## src/rtl/divclk_seq_pkg.sv

```systemverilog
// Shared types and defaults for the divclk_seq tick-pattern sequencer.
package divclk_seq_pkg;

  localparam int BIT_SZ_DEF = 16;
  localparam int CNT_SZ_DEF = 8;

  // Sequencer state encoding.
  typedef enum logic [1:0] {
    IDLE = 2'd0,
    RUN  = 2'd1,
    DONE = 2'd2
  } state_t;

  // One pattern step at default widths: divisor k (period k+1) and tick count.
  typedef struct packed {
    logic [BIT_SZ_DEF-1:0] k;
    logic [CNT_SZ_DEF-1:0] len;
  } step_t;

endpackage

```

## src/rtl/divclk_seq_core.sv

```systemverilog
// Reloadable divider: counts down from k and emits a registered one-cycle
// tick on the edge where the count is zero, reloading from k_in there.
module divclk_core #(
  parameter int BIT_SZ = 16
) (
  input  logic              clk_in,
  input  logic              rst_n,
  input  logic              load,
  input  logic              en,
  input  logic [BIT_SZ-1:0] k_in,
  output logic              tick,
  output logic [BIT_SZ-1:0] cnt
);

  localparam logic [BIT_SZ-1:0] ONE = BIT_SZ'(1);

  // Count down while enabled; load wins over reload so a new step can start
  // on the same edge that carries the previous step's last tick.
  always_ff @(posedge clk_in or negedge rst_n) begin
    if (!rst_n) begin
      cnt  <= '0;
      tick <= 1'b0;
    end else begin
      tick <= en && (cnt == '0);
      if (load) begin
        cnt <= k_in;
      end else if (en) begin
        cnt <= (cnt == '0) ? k_in : cnt - ONE;
      end
    end
  end

endmodule

```

## src/rtl/divclk_seq.sv

```systemverilog
// Tick-pattern sequencer: plays a table of (divisor, tick-count) steps through
// a reloadable divider, optionally looping, with busy/done handshake.
//
// Control handshake: start is level-sampled and acts only in IDLE; stop acts in
// any state and always wins over start; done pulses for one cycle only on
// natural completion; busy is high exactly while in RUN.
module divclk_seq
  import divclk_seq_pkg::*;
#(
  parameter int BIT_SZ = BIT_SZ_DEF,
  parameter int CNT_SZ = CNT_SZ_DEF,
  parameter int STEPS  = 4,
  localparam int IW    = $clog2(STEPS)
) (
  input  logic              clk_in,
  input  logic              rst_n,
  input  logic              cfg_we,
  input  logic [IW-1:0]     cfg_addr,
  input  logic [BIT_SZ-1:0] cfg_k,
  input  logic [CNT_SZ-1:0] cfg_len,
  input  logic [IW-1:0]     cfg_last,
  input  logic              loop,
  input  logic              start,
  input  logic              stop,
  output logic              tick_out,
  output logic              busy,
  output logic              done,
  output logic [IW-1:0]     step_idx,
  output logic [BIT_SZ-1:0] k_cur
);

  typedef struct packed {
    logic [BIT_SZ-1:0] k;
    logic [CNT_SZ-1:0] len;
  } entry_t;

  localparam logic [CNT_SZ-1:0] LEN_ONE = CNT_SZ'(1);
  localparam logic [IW-1:0]     IDX_ONE = IW'(1);

  state_t            state;
  logic              fin;      // final tick issued, DONE follows next edge
  entry_t            tbl [STEPS];
  logic [IW-1:0]     last_q;
  logic              loop_q;
  logic [CNT_SZ-1:0] left;

  logic [BIT_SZ-1:0] cnt;
  logic              zero;
  logic              go;
  logic              step_end;
  logic              advance;
  logic              load;
  logic              en;
  logic [IW-1:0]     idx_nxt;
  entry_t            nxt;
  logic [BIT_SZ-1:0] k_sel;

  // A zero tick count still plays one tick.
  function automatic logic [CNT_SZ-1:0] eff_len(input logic [CNT_SZ-1:0] len);
    return (len == '0) ? LEN_ONE : len;
  endfunction

  // Step sequencing decisions for the current cycle.
  always_comb begin
    go       = (state == IDLE) && start && !stop;
    zero     = (cnt == '0);
    en       = (state == RUN) && !fin && !stop;
    step_end = en && zero && (left == LEN_ONE);
    idx_nxt  = (step_idx == last_q) ? '0 : step_idx + IDX_ONE;
    advance  = step_end && ((step_idx != last_q) || loop_q);
    nxt      = go ? tbl[0] : tbl[idx_nxt];
    load     = go || advance;
    k_sel    = load ? nxt.k : k_cur;
  end

  divclk_core #(.BIT_SZ(BIT_SZ)) u_core (
    .clk_in (clk_in),
    .rst_n  (rst_n),
    .load   (load),
    .en     (en),
    .k_in   (k_sel),
    .tick   (tick_out),
    .cnt    (cnt)
  );

  // Step table; writable only while idle so a running pattern is stable.
  always_ff @(posedge clk_in or negedge rst_n) begin
    if (!rst_n) begin
      for (int i = 0; i < STEPS; i++) tbl[i] <= '0;
    end else if (cfg_we && (state == IDLE)) begin
      tbl[cfg_addr] <= '{k: cfg_k, len: cfg_len};
    end
  end

  // Control FSM with registered busy/done, step index, divisor and tick budget.
  always_ff @(posedge clk_in or negedge rst_n) begin
    if (!rst_n) begin
      state    <= IDLE;
      busy     <= 1'b0;
      done     <= 1'b0;
      fin      <= 1'b0;
      step_idx <= '0;
      k_cur    <= '0;
      left     <= '0;
      last_q   <= '0;
      loop_q   <= 1'b0;
    end else begin
      case (state)
        IDLE: begin
          done <= 1'b0;
          if (go) begin
            state    <= RUN;
            busy     <= 1'b1;
            fin      <= 1'b0;
            last_q   <= cfg_last;
            loop_q   <= loop;
            step_idx <= '0;
            k_cur    <= tbl[0].k;
            left     <= eff_len(tbl[0].len);
          end
        end
        RUN: begin
          if (stop) begin
            state <= IDLE;
            busy  <= 1'b0;
            fin   <= 1'b0;
          end else if (fin) begin
            state <= DONE;
            busy  <= 1'b0;
            done  <= 1'b1;
            fin   <= 1'b0;
          end else if (zero) begin
            if (advance) begin
              step_idx <= idx_nxt;
              k_cur    <= nxt.k;
              left     <= eff_len(nxt.len);
            end else begin
              left <= left - LEN_ONE;
              if (step_end) fin <= 1'b1;
            end
          end
        end
        DONE: begin
          state <= IDLE;
          done  <= 1'b0;
          busy  <= 1'b0;
        end
        default: begin
          state <= IDLE;
          busy  <= 1'b0;
          done  <= 1'b0;
          fin   <= 1'b0;
        end
      endcase
    end
  end

endmodule
```

## config.mk

```make
export PLATFORM = asap7
export DESIGN_NAME = divclk_seq
export DESIGN_NICKNAME = d
export VERILOG_FILES = /design/src/rtl/divclk_seq_pkg.sv /design/src/rtl/divclk_seq_core.sv /design/src/rtl/divclk_seq.sv
export SDC_FILE = /design/constraint.sdc
export NUM_CORES = 1
export LEC_CHECK = 0
export ABC_CLOCK_PERIOD_IN_PS = 295
export BUFFER_PORTS_ARGS = -buffer_cell BUFx2_ASAP7_75t_R
export CORE_MARGIN = 2.5
export CORE_UTILIZATION = 45
export CORNER = BC
export CTS_BUF_LIST = BUFx4_ASAP7_75t_R BUFx8_ASAP7_75t_R
export DETAILED_ROUTE_END_ITERATION = 10
export GPL_TIMING_DRIVEN = 0
export PLACE_DENSITY = 0.74
export SYNTH_ARGS = -nofsm -noshare
export SYNTH_HDL_FRONTEND = slang
export SYNTH_SLANG_ARGS = --single-unit
export TNS_END_PERCENT = 100
```

## constraint.sdc

```tcl
# times in ps, capacitances in fF
create_clock -name clk_in -period 295 [get_ports clk_in]
set_input_delay 29.5 -clock clk_in [delete_from_list [all_inputs] [get_ports clk_in]]
set_output_delay 29.5 -clock clk_in [all_outputs]
set_load 5 [all_outputs]
```

**Yosys cells after proc, flatten, opt, wreduce, memory -nomap -nowiden**

Index checks and enable logic that the tools add are counted.

- Output and inout port bits: 21
- Bits in registers: 147
- Bits of input ports: 34
- Word-level logic and storage cells: 115

- Bitwise logic cells: 3
- Magnitude comparators: 3
- Multiplexer cells: 50
- Equal/unequal tests: 12
- Add/subtract/negate cells: 3
- Reductions and logical operators: 25

Operators by type and width:

| operator | number |
|---|---|
| $mux W16 | 9 |
| $bwmux W96 | 1 |
| $mux W24 | 4 |
| $mux W8 | 7 |
| $bmux W24 S2 | 1 |
| $demux W24 S2 | 1 |
| $pmux W16 S2 | 1 |
| $mux W2 | 9 |
| $logic_not A16 Y1 | 1 |
| $logic_not A8 Y1 | 2 |
| $pmux W8 S2 | 1 |
| $sub A16 B1 Y16 const B | 1 |
| $mux W1 | 12 |
| $ne A2 B2 Y1 const B | 6 |
| $logic_and A1 B1 Y1 | 9 |
| $eq A8 B1 Y1 const B | 1 |
| $pmux W2 S2 | 2 |
| $reduce_and A2 Y1 | 4 |
| $sub A8 B1 Y8 const B | 1 |
| $ge A3 B3 Y1 const B | 2 |
| $not A2 Y3 | 2 |
| $reduce_and A6 Y1 | 1 |
| $reduce_and A5 Y1 | 1 |
| $reduce_bool A2 Y1 | 2 |
| other kinds (13) | 15 |

**Depth between registers and ports, before layout**

Gate-level depths: netlist of the first run.

- Depth in word-level cells: 14
- Depth in mapped cells: 11
- Gate-level depth less buffers: 8

**Hierarchy**

Synthesis of the first run repeated with hierarchy kept, for this count alone.

- Cells, all modules: 790
- Area, all modules: 116.013 µm²

By module, submodules not included:

| module | seq. area each (µm²) | area each (µm²) | cells each | times used |
|---|---|---|---|---|
| divclk_seq | 48.901 | 98.225 | 653 | 1 |
| divclk_core | 6.444 | 17.788 | 137 | 1 |

**Least setup slack after synthesis of the first run**

OpenSTA, ideal clock, no wires.

- Kind: register to register
- Start point: reg u_core.cnt[0]
- End point: reg u_core.cnt[4]
- Cell stages (with the launch flop): 10
- Library setup time: 15.3 ps
- Slack: 13.8 ps
- Data required time: 279.7 ps
- Buffers on the path: 1
- Clock period less this slack: 281.2 ps
- Arrival: 265.8 ps
- Cell sequence: DFFASRHQNx1 > AND4x2 > AND5x2 > AND4x2 > AND4x2 > OR2x6 > BUFx12f > NOR2x1 > OR4x1 > OAI21x1

- Cells in the longest elaborated chain, start to end: 9
- Elaborated cells between the ends (all ways): 11
- Classes of those cells: add/sub (1); mux (4); reduce/logical (6)

Ends and longest elaborated chain:

| item | line | RTL |
|---|---|---|
| start: declaration | divclk_seq_core.sv:12 | `output logic [BIT_SZ-1:0] cnt` |
| start signal: assignment | divclk_seq_core.sv:26 | `cnt <= k_in;` |
| start signal: assignment | divclk_seq_core.sv:28 | `cnt <= (cnt == '0) ? k_in : cnt - ONE;` |
| branches (longest 9 deep; another with $sub A16 B1 Y16) | n/a |  |

Parallel ways; which one is timed is not known. The select of a mux whose other input is x is not followed.
A chain may end at the register's enable or synchronous reset.

**Worst setup path in the final report of the first run**

- Start point: reg u_core.cnt[3]
- End point: reg u_core.cnt[7]

Same word-level chain as after synthesis.

==> summary.md, run 1 <==
| Metric | Value |
|---|---|
| M4 routed WL | `338 um` |
| CP Cell Sequence | `AND4x2 -> AND5x2 -> AND4x2 -> AND4x2 -> NOR2x1 -> BUFx6f -> AND3x1 -> OR3x1 -> AOI22x1` |
| #FFs+latches synth | `146` |
| Adder-Cell Fraction of Synth Area | `0` |
| Die area | `429 um^2` |
| Overflow after GRT | `0` |
| Ports | `55` |
| DRC viols | `0` |
| CTS Buf Count | `17` |
| Placed cell area | `125 um^2` |
| Synth-to-Final Area Change | `22.3%` |
| Final GP Congestion | `just under 0.6` |
| Filler cells | `1289` |
| Max Cap Viol | `0` |
| M3 WL | `~1300 um` |
| Top cells by area, synth | `DFFASRHQNx1 (50%), AO21x1 (12%), NOR2x1 (8.0%)` |
| Period utilization | `0.974` |
| Worst skew pair latency | `62 ps` |
| Pins Over Slew Limit | `0` |
| CP most frequent cell | `AND4x2` |
| CTS tree | `done` |
| DRT iter0 DRCs | `253` |
| Pin count of the biggest net entering global routing | `between 50 and 60` |
| CTS root buffer | `BUFx4` |
| Worst path bufs/invs | `1` |
| Vias in the first global route | `7487` |
| Total GRT Usage | `0.0746` |
| Diode count | `0` |
| Critical Path AT | `roughly 330 ps` |
| Max Clock Skew | `6.97 ps` |
| Starting Density | `0.461` |
| Simple-gate share of the synthesized area | `0.174` |
| Synthesized area | `111 um^2` |
| Sequential fraction of the synthesis area | `0.498` |
| Worst ir drop on vdd | `approximately 7 mV` |
| Drt via density | `7.29` |
| Post-synth cell types | `37` |
| WP data required | `337 ps` |
| Worst slew margin | `0.618` |
| Vias | `8445` |
| Crit start category | `register` |
| Hold Path Class | `in -> async` |
| Area occupied by multi-input gates | `49.4 um^2` |
| Chip height | `20.7 um` |
| 1st-pass router iterations | `4` |
| CP max stage delay | `45 ps` |
| Clock slew at reported path FFs | `17 ps` |
| Count leader, synth | `AO21x1` |
| Final wirelength | `2690 um` |
| Largest family of logic cells by synthesized area | `compound AO/OA/AOI/OAI gates` |
| Fin crit period | `287 ps` |
| I/O Buffers | `54` |
| Status | `complete, no violations` |
| WL M2 | `977 um` |
| Synth async-reset ratio | `1.00` |
| Tightest Pin Transition | `122 ps` |
| CP endpoint kind | `register` |
| Crit-path leading delay family | `simple AND/OR/NAND/NOR gates` |
| Kind of critical path | `reg -> reg` |
| Remaining antenna violation count after routing | `0` |
| Top FF cell, synth | `DFFASRHQNx1` |
| Register Area | `55.3 um^2` |
| Worst Hold Slack | `4.32 ps` |
| RSZ-0062 raised after global routing | `false` |
| Clock sink count | `146` |
| Die width | `20.7 um` |
| First-pass GRT wire length | `just over 4000 um` |
| Largest area contributor in the netlist | `DFFASRHQNx1` |
| Most instantiated cells after synthesis | `AO21x1 (151), DFFASRHQNx1 (146), NOR2x1 (101), INVx1 (48), BUFx2 (45)` |
| Synth warn | `1` |
| Share of layout cells above drive strength 1 | `0.288` |
| Pwr Density | `20900 nW/um^2` |
| Syn Inst Count | `741` |
| Achievable Freq | `roughly 3.5 GHz` |
| Area share of the largest cell type after synthesis | `0.498` |
| XOR/XNOR share of the synthesized area | `0.0188` |
| Wire per inst | `2.32 um` |
| Nets | `1066` |
| Worst-case clock buffer depth | `2` |
| Layout Utilization | `0.563` |
| Post-route cell area | `between 100 and 150 um^2` |
| Final setup viols | `0` |
| Post-synthesis compound-gate area fraction | `0.252` |
| CTS H-tree lvls | `4` |
| Dpl hpwl | `1960 um` |
| Synth Area per Inst | `0.150 um^2` |
| Max Used Layer | `M5` |
| Max FO, Critical Path | `10` |
| # rows | `57` |
| Leak | `about 0.064 uW` |
| Final Hold Vio Count | `0` |
| Core area | `241 um^2` |
| CP max-delay cell | `DFFASRHQNx1` |
==> metrics by stage <==
| stage | total power (uW) | std cells | setup slack [ps] | setup TNS, ps |
|---|---|---|---|---|
| 2_1_floorplan | 1970 | 886 | 13.8 | 0 |
| 4_1_cts | 2820 | 1148 | 1.36 | 0 |
| 3_5_place_dp | 2160 | 1056 | -9.17 | -91.6 |
| 5_1_grt | 2910 | 1159 | 1.26 | 0 |
| 3_3_place_gp | 2150 | 1054 | -9.08 | -71.1 |
| 6_report | 2830 | 1159 | 7.60 | 0 |
==> what timing repair did <==
item / 4_1_cts / 5_1_grt
pin swaps: 0 / 1
endpoints found under the setup margin: 28 / 20
setup buffers: 4 / 7
gates resized for setup: 0 / 2
hold buffers: 56 / 4
endpoints found under the hold margin: 142 / 12
==> registers in the layout (all words and copies together) (netlist names), 2 cells and up <==
register	cells
tbl	96
k_cur	16
u_core.cnt	16
left	8
last_q	2
state	2
step_idx	2
==> layer usage <==
layer,up-vias,track usage
M7,-,0
M6,0,0
M5,0,0.0202
M4,61,0.0173
M3,652,0.146
M2,4701,0.180
M1,3031,-
==> area by class of cell <==
cell class                 count  share of cell area
timing repair buffer         127              0.0731
clock buffer                  20              0.0242
clock inverter                12              0.0133
multi-input combinational    495               0.364
sequential                   146               0.408
inverter                      49              0.0159
tap                          114              0.0245
buffer                        50              0.0305
tie                          146              0.0470
==> worst reg2reg max path, stage by stage (launching register included) <==
cell,delay (ps)
DFFASRHQNx1,45
AND4x2,33
AND5x2,33
AND4x2,33
AND4x2,37
NOR2x1,18
BUFx6f,20
AND3x1,19
OR3x1,23
AOI22x1,11
==> cells by family (layout without fill, tap and decap cells) <==
| group | Yosys count | in the layout |
|---|---|---|
| buf+inv | 99 | 258 |
| flops | 146 | 146 |
| xor+xnor | 13 | 13 |
| simple gates | 212 | 212 |
| other cells | 1 | 146 |
| compound gates | 270 | 270 |
==> power breakdown <==
| group | switching [uW] | total [uW] | leakage (uW) | internal [uW] |
|---|---|---|---|---|
| Clock | 321 | 636 | 0.00374 | 315 |
| Combinational | 525 | 1060 | 0.0435 | 532 |
| Sequential | 197 | 1140 | 0.0169 | 942 |
==> layout by cell type (no fill, tap or decap), types with 3 or more instances in the layout <==
master,instances
OR3x1,27
XNOR2x2,7
OA21x2,16
AND4x1,9
TIEHIx1,146
NOR2x1,101
AO22x1,9
OAI21x1,13
AO21x1,151
INVx1,48
XOR2x2,6
AND2x2,22
AO221x1,16
OAI22x1,8
BUFx2,157
OA33x2,3
AOI21x1,19
OR4x1,3
BUFx4,3
BUFx8,17
NAND2x1,17
BUFx3,15
AND3x1,19
AND5x1,6
DFFASRHQNx1,146
OA211x2,26
INVx5,5
AND4x2,3
==> worst paths after layout <==
check	startpoint	endpoint	slack, ps	cells after the start
worst max-delay path	u_core.cnt[3]	u_core.cnt[7]	8	9
worst min register to register	u_core.cnt[12]	u_core.cnt[12]	39	1
worst min-delay path	rst_n	tbl[53]	4	3
max in group asynchronous	rst_n	tbl[68]	213	4
worst max register to register	u_core.cnt[3]	u_core.cnt[7]	8	9
min in group clk_in	cfg_k[6]	tbl[86]	5	5
Note: power is estimated with default switching activity, not from simulation.
==> inputs of run 2 (changes only) <==
- BUFFER_PORTS_ARGS: -buffer_cell BUFx2_ASAP7_75t_R -> -buffer_cell BUFx4_ASAP7_75t_R
==> run 2 against run 1 <==
Compared with the run above:
- critical path depth stayed put
- cell count fell by 0.17%
- maximum frequency shrank 1.1%
- global-route usage hardly changed
- non-clock buffer count down 2
- first-iteration DRC count decreased by 5.9%
- flip-flop and latch count unchanged
- critical endpoint is now u_core.cnt[4]
==> summary.md, run 2 (synthesis gave the netlist of run 1 again) <==
| Metric | Value |
|---|---|
| Clock sink count | `146 (unchanged)` |
| CTS Buf Count | `17 (unchanged)` |
| Die width | `20.7 um (unchanged)` |
| Layout Utilization | `0.574 (+0.0110)` |
| Wire per inst | `2.33 um (+0.43%)` |
| R2R Setup Slk | `4 ps (-3 ps)` |
| Achievable Freq | `3.44 GHz (-1.1%)` |
| Diode count | `0 (unchanged)` |
| Ports | `55 (unchanged)` |
| Max reg flops | `96 (unchanged)` |
| M4 routed WL | `345 um (+2.1%)` |
| Biggest register | `tbl` |
| Hold Path Class | `in -> reg` |
| 1st-pass router iterations | `4 (unchanged)` |
| First-pass GRT wire length | `4130 um (-0.51%)` |
| Drt via density | `7.29 (about the same)` |
| Pwr Density | `20800 nW/um^2 (-0.11%)` |
| Max FO, Critical Path | `10 (unchanged)` |
| Commonest non-fill, non-tap cells in the layout | `AO21x1 (151), DFFASRHQNx1 (146), TIEHIx1 (146), BUFx2 (106), NOR2x1 (101)` |
| CP Cell Sequence | `AND4x2 -> AND5x2 -> AND4x2 -> AND4x2 -> OR2x6 -> BUFx12f -> NOR2x1 -> OR4x1 -> OAI21x1` |
| Period utilization | `0.985 (+0.0109)` |
| Starting Density | `0.461 (unchanged)` |
| Final GP Congestion | `0.578 (-3.1%)` |
| Crit-path leading delay family | `simple AND/OR/NAND/NOR gates` |
| Final setup viols | `0 (unchanged)` |
| Crit start category | `register` |
| Kind of critical path | `reg -> reg` |
| Final wirelength | `2700 um (+0.26%)` |
| Tightest Pin Transition | `155 ps (+32.4 ps)` |
| Clock slew at reported path FFs | `16 ps (about the same)` |
| Slack of the critical path | `4.37 ps (-3.22 ps)` |
| Share of layout cells above drive strength 1 | `0.286 (-0.00232)` |
| M3 WL | `1310 um (+1.2%)` |
| Total GRT Usage | `0.0747 (+0.000112)` |
| Total power | `2880 uW (+1.8%)` |
| WP data required | `340 ps (+3 ps)` |
| CTS root buffer | `BUFx4` |
| CP max-delay cell | `DFFASRHQNx1` |
| CTS H-tree lvls | `4 (unchanged)` |
| Worst-case clock buffer depth | `2 (unchanged)` |
| Max Clock Skew | `6.51 ps (-0.460 ps)` |
| Placed cell area | `126 um^2 (+0.73%)` |
| DRT iter0 DRCs | `238 (-5.9%)` |
| CTS tree | `done` |
| Core area | `241 um^2 (unchanged)` |
| Synth-to-Final Area Change | `24.6%` |
| Pins Over Slew Limit | `0 (unchanged)` |
| Nets | `1064 (-0.19%)` |
| Fin crit period | `291 ps (+3.22 ps)` |
| Post-route cell area | `138 um^2 (+2.0%)` |
| Critical Path AT | `336 ps (+6 ps)` |
| Die area | `429 um^2 (unchanged)` |
| Pin count of the biggest net entering global routing | `147 (+150%)` |
| Leak | `0.0659 uW (+2.8%)` |
| Final Hold Vio Count | `0 (unchanged)` |
| Remaining antenna violation count after routing | `0 (unchanged)` |
| I/O Buffers | `54 (unchanged)` |
| Worst ir drop on vdd | `7.31 mV (+6.8%)` |
| Chip height | `20.7 um (unchanged)` |
| Most common cell after layout, fill and taps aside | `AO21x1` |
| Worst Hold Slack | `1.61 ps (-2.71 ps)` |
| CP endpoint kind | `register` |
| CP most frequent cell | `AND4x2` |
| Vias | `8438 (-0.083%)` |
| Overflow after GRT | `0 (unchanged)` |
| # rows | `57 (unchanged)` |
| Vias in the first global route | `7420 (-0.89%)` |
| Worst slew margin | `0.517 (-0.101)` |
| Worst skew pair latency | `62 ps (about the same)` |
| WL M2 | `971 um (-0.61%)` |
| Worst path bufs/invs | `1 (unchanged)` |
| Status | `complete, no violations` |
| Post-Place Setup Slack | `-10.3 ps (-1.10 ps)` |
| Max Cap Viol | `0 (unchanged)` |
| Dpl hpwl | `1910 um (-2.3%)` |
| CP max stage delay | `52 ps (+7 ps)` |
| DRC viols | `0 (unchanged)` |
| Top Registers | `tbl x96, k_cur x16, u_core.cnt x16` |
run 2: cell types whose count changed in the layout (fill, tap and decap cells not counted), sizes merged:
cell	change
INV	-3
BUF	-4
CKINVDC	+5
run 2: what timing repair did:
item / 4_1_cts / 5_1_grt
setup buffers: 3 / 4
gates resized for setup: 0 / 1
hold buffers: 53 / 9
pin swaps: 1 / 1
endpoints found under the hold margin: 100 / 60
endpoints found under the setup margin: 26 / 8
run 2: final timing paths:
kind | start | to | depth (start not counted)
max | u_core.cnt[2] | u_core.cnt[4] | 9
max in group asynchronous | rst_n | tbl[21] | 6
max reg2reg | u_core.cnt[2] | u_core.cnt[4] | 9
min reg2reg | u_core.cnt[12] | u_core.cnt[12] | 1
min in group asynchronous | rst_n | u_core.cnt[12] | 4
min | cfg_k[7] | tbl[15] | 3
run 2: worst register-to-register path, delay by kind of cell (launching register included):
kind / cells / stage delay [ps]
buf+inv: 1 / 16
flops: 1 / 52
compound gates: 1 / 7
simple gates: 7 / 199
run 2: area by class of cell:
| class | instances | area [um^2] |
|---|---|---|
| Clock inverter | 14 | 3.32 |
| Buffer | 50 | 4.14 |
| Fill cell | 1276 | 103 |
| Sequential cell | 146 | 55.3 |
| Tie cell | 146 | 6.39 |
| Inverter | 49 | 2.16 |
| Timing Repair Buffer | 125 | 11.3 |
| Tap cell | 114 | 3.32 |
| Multi-Input combinational cell | 495 | 49.4 |
| Clock buffer | 18 | 3.08 |
run 2: metrics by stage:
stage          cells  TNS, ps
6_report        1157        0
5_1_grt         1157   -0.374
4_1_cts         1142        0
3_5_place_dp    1054    -90.2
3_3_place_gp    1054    -72.1
2_1_floorplan    886        0
run 2: layer usage:
| layer | global-route usage | part of all wire |
|---|---|---|
| M2 | 0.182 | 0.36 |
| M6 | 0 | 0.0022 |
| M7 | 0 | 0 |
| M5 | 0.0181 | 0.024 |
| M3 | 0.147 | 0.49 |
| M4 | 0.0175 | 0.13 |
run 2: where the power goes:
group          internal (uW)  leakage, uW  total (uW)  switching [uW]
clock network            315      0.00400         669             354
logic                    555       0.0450        1080             520
registers                941       0.0169        1140             199
total                   1810       0.0659        2880            1070
==> inputs of run 3 (changes only) <==
- MAX_ROUTING_LAYER: unset -> M5
==> run 3 against run 2 <==
Compared with the run above:
- non-clock buffer count is 3 higher
- clock power about the same
- register-to-register slack barely moved
- global-route usage is 2.2 points higher
- combinational power about the same
- worst setup slack got worse by 0.63 ps
- critical path depth did not move
- wire length up 0.15%
- clock skew rose by 1.7 ps
- die area unchanged
- final area up 0.16%
- flip-flop and latch count did not move
==> summary.md, run 3 (synthesis gave the netlist of run 1 again) <==
| Metric | Value |
|---|---|
| Ports | `55 (unchanged)` |
| CTS Buf Count | `17 (unchanged)` |
| Post-route insts no fill | `1160 (+0.26%)` |
| CTS root buffer | `BUFx4` |
| Max Used Layer | `M5` |
| Area occupied by multi-input gates | `49.4 um^2 (unchanged)` |
| Overflow after GRT | `0 (unchanged)` |
| Kind of critical path | `reg -> reg` |
| CTS H-tree lvls | `4 (unchanged)` |
| DRT iter0 DRCs | `192 (-19%)` |
| Status | `complete, no violations` |
| Top Registers | `tbl x96, k_cur x16, u_core.cnt x16` |
| CP endpoint kind | `register` |
| R2R Setup Slk | `4 ps (about the same)` |
| Core area | `241 um^2 (unchanged)` |
| Most common cell after layout, fill and taps aside | `AO21x1` |
| Total GRT Usage | `0.0972 (+0.0225)` |
| Max FO, Critical Path | `10 (unchanged)` |
| Max Clock Skew | `8.25 ps (+1.75 ps)` |
| Nets | `1067 (+0.28%)` |
| CTS tree | `done` |
| DRC viols | `0 (unchanged)` |
| Clock sink count | `146 (unchanged)` |
| Chip height | `20.7 um (unchanged)` |
| TNS Setup | `0 ps (unchanged)` |
| Post-route cell area | `139 um^2 (+0.16%)` |
| M4 routed WL | `338 um (-2.0%)` |
| Vias in the first global route | `7434 (+0.19%)` |
| WL M2 | `981 um (+1.0%)` |
| Starting Density | `0.461 (unchanged)` |
| Tightest Pin Transition | `106 ps (-48.8 ps)` |
| Commonest non-fill, non-tap cells in the layout | `AO21x1 (151), DFFASRHQNx1 (146), TIEHIx1 (146), BUFx2 (109), NOR2x1 (101)` |
| RSZ-0062 raised after global routing | `false` |
| Max Cap Viol | `0 (unchanged)` |
| Final wirelength | `2700 um (+0.15%)` |
| First-pass GRT wire length | `4120 um (-0.15%)` |
| Diode count | `0 (unchanged)` |
| WP data required | `339 ps (-2 ps)` |
| Final setup viols | `0 (unchanged)` |
| Share of layout cells above drive strength 1 | `0.288 (+0.00205)` |
| Worst ir drop on vdd | `7.29 mV (-0.28%)` |
| Filler cells | `1275 (-0.078%)` |
| Biggest register | `tbl` |
| Remaining antenna violation count after routing | `0 (unchanged)` |
| Period utilization | `0.987 (+0.00214)` |
| Synth-to-Final Area Change | `24.8%` |
| Achievable Freq | `3.43 GHz (-0.22%)` |
| CP endpoint | `u_core.cnt[4]` |
| Worst slew margin | `0.669 (+0.152)` |
| Pwr Density | `20800 nW/um^2 (-0.13%)` |
| 1st-pass router iterations | `4 (unchanged)` |
| Worst skew pair latency | `64 ps (+2 ps)` |
| I/O Buffers | `54 (unchanged)` |
| Die width | `20.7 um (unchanged)` |
| Critical Path AT | `335 ps (about the same)` |
| Worst-case clock buffer depth | `2 (unchanged)` |
| Dpl hpwl | `1910 um (unchanged)` |
| Leak | `0.0660 uW (+0.20%)` |
| Clock slew at reported path FFs | `16 ps (about the same)` |
| Max reg flops | `96 (unchanged)` |
| Pins Over Slew Limit | `0 (unchanged)` |
| Placed insts | `1054 (unchanged)` |
| M3 WL | `1310 um (+0.23%)` |
| Layout Utilization | `0.575 (+0.000908)` |
| Wire per inst | `2.33 um (-0.11%)` |
| Placed cell area | `126 um^2 (unchanged)` |
| Die area | `429 um^2 (unchanged)` |
| Hold Path Class | `in -> reg` |
| R2R Path End | `u_core.cnt[4]` |
| Critical Path Start | `u_core.cnt[2]` |
| # rows | `57 (unchanged)` |
| Critical R2R Launch | `u_core.cnt[2]` |
| R2r worst-path depth | `9 (unchanged)` |
| Drt via density | `7.26 (-0.48%)` |
| Crit start category | `register` |
| Fin crit period | `291 ps (+0.631 ps)` |
| Pin count of the biggest net entering global routing | `147 (unchanged)` |
| Total power | `2890 uW (about the same)` |
| Register Area | `55.3 um^2 (unchanged)` |
| Vias | `8419 (-0.23%)` |
| Final GP Congestion | `0.641 (+11%)` |
| Final Hold Vio Count | `0 (unchanged)` |
[run 3: cell types whose count changed in the layout (fill, tap and decap cells not counted), sizes merged]
cell,previous run,this run
BUF,193,196
[run 3: power breakdown]
part | switching [uW] | internal, uW | leakage (uW)
registers | 199 | 941 | 0.0169
clock network | 353 | 315 | 0.00400
logic | 522 | 555 | 0.0451
total | 1070 | 1810 | 0.0660
[run 3: final cells by class]
cell class,instances,area share
tie cells,146,0.0461
multi-input cells,495,0.356
repair buffers,128,0.0830
inverters,49,0.0156
well taps,114,0.0240
flip-flops and latches,146,0.399
plain buffers,50,0.0299
clock buffers,18,0.0222
clock inverters,14,0.0240
[run 3: metrics by stage]
step | hold slack, ps | setup slack [ps]
after floorplan | 12.6 | 13.8
after global placement | 39.2 | -9.03
after detailed placement | 38.6 | -10.4
after CTS | 0.0209 | 1.61
after global routing | 0.532 | 0.0799
final | 0.726 | 3.74
[run 3: critical path: stages, from the launching register on]
cell and delay [ps]:
DFFASRHQNx1 52, AND4x2 34, AND5x2 33, AND4x2 29
AND4x2 37, OR2x6 23, BUFx12f 15, NOR2x1 10
OR4x1 31, OAI21x1 7
[run 3: metal layers]
metal | track usage | up-vias
M2 | 0.180 | 4727
M6 | - | 0
M5 | 0.0194 | 0
M3 | 0.147 | 595
M1 | - | 3033
M4 | 0.0173 | 64
M7 | - | -
[run 3: worst min path at each step]
stage	start	endpoint	slack [ps]	cells past startpoint
2_1_floorplan	rst_n	done	13	0
3_3_place_gp	u_core.cnt[12]	u_core.cnt[12]	39	1
3_5_place_dp	u_core.cnt[12]	u_core.cnt[12]	39	1
4_1_cts	cfg_k[12]	tbl[20]	0.02	3
5_1_grt	cfg_len[0]	tbl[48]	0.5	3
6_report	cfg_len[0]	tbl[48]	0.7	3
[run 3: timing repair]
action | CTS | global route
pin swaps | 1 | 1
endpoints found under the hold margin | 100 | 74
gates resized for setup | 0 | 1
hold buffers | 53 | 12
setup endpoints to repair | 26 | 7
setup buffers | 3 | 4
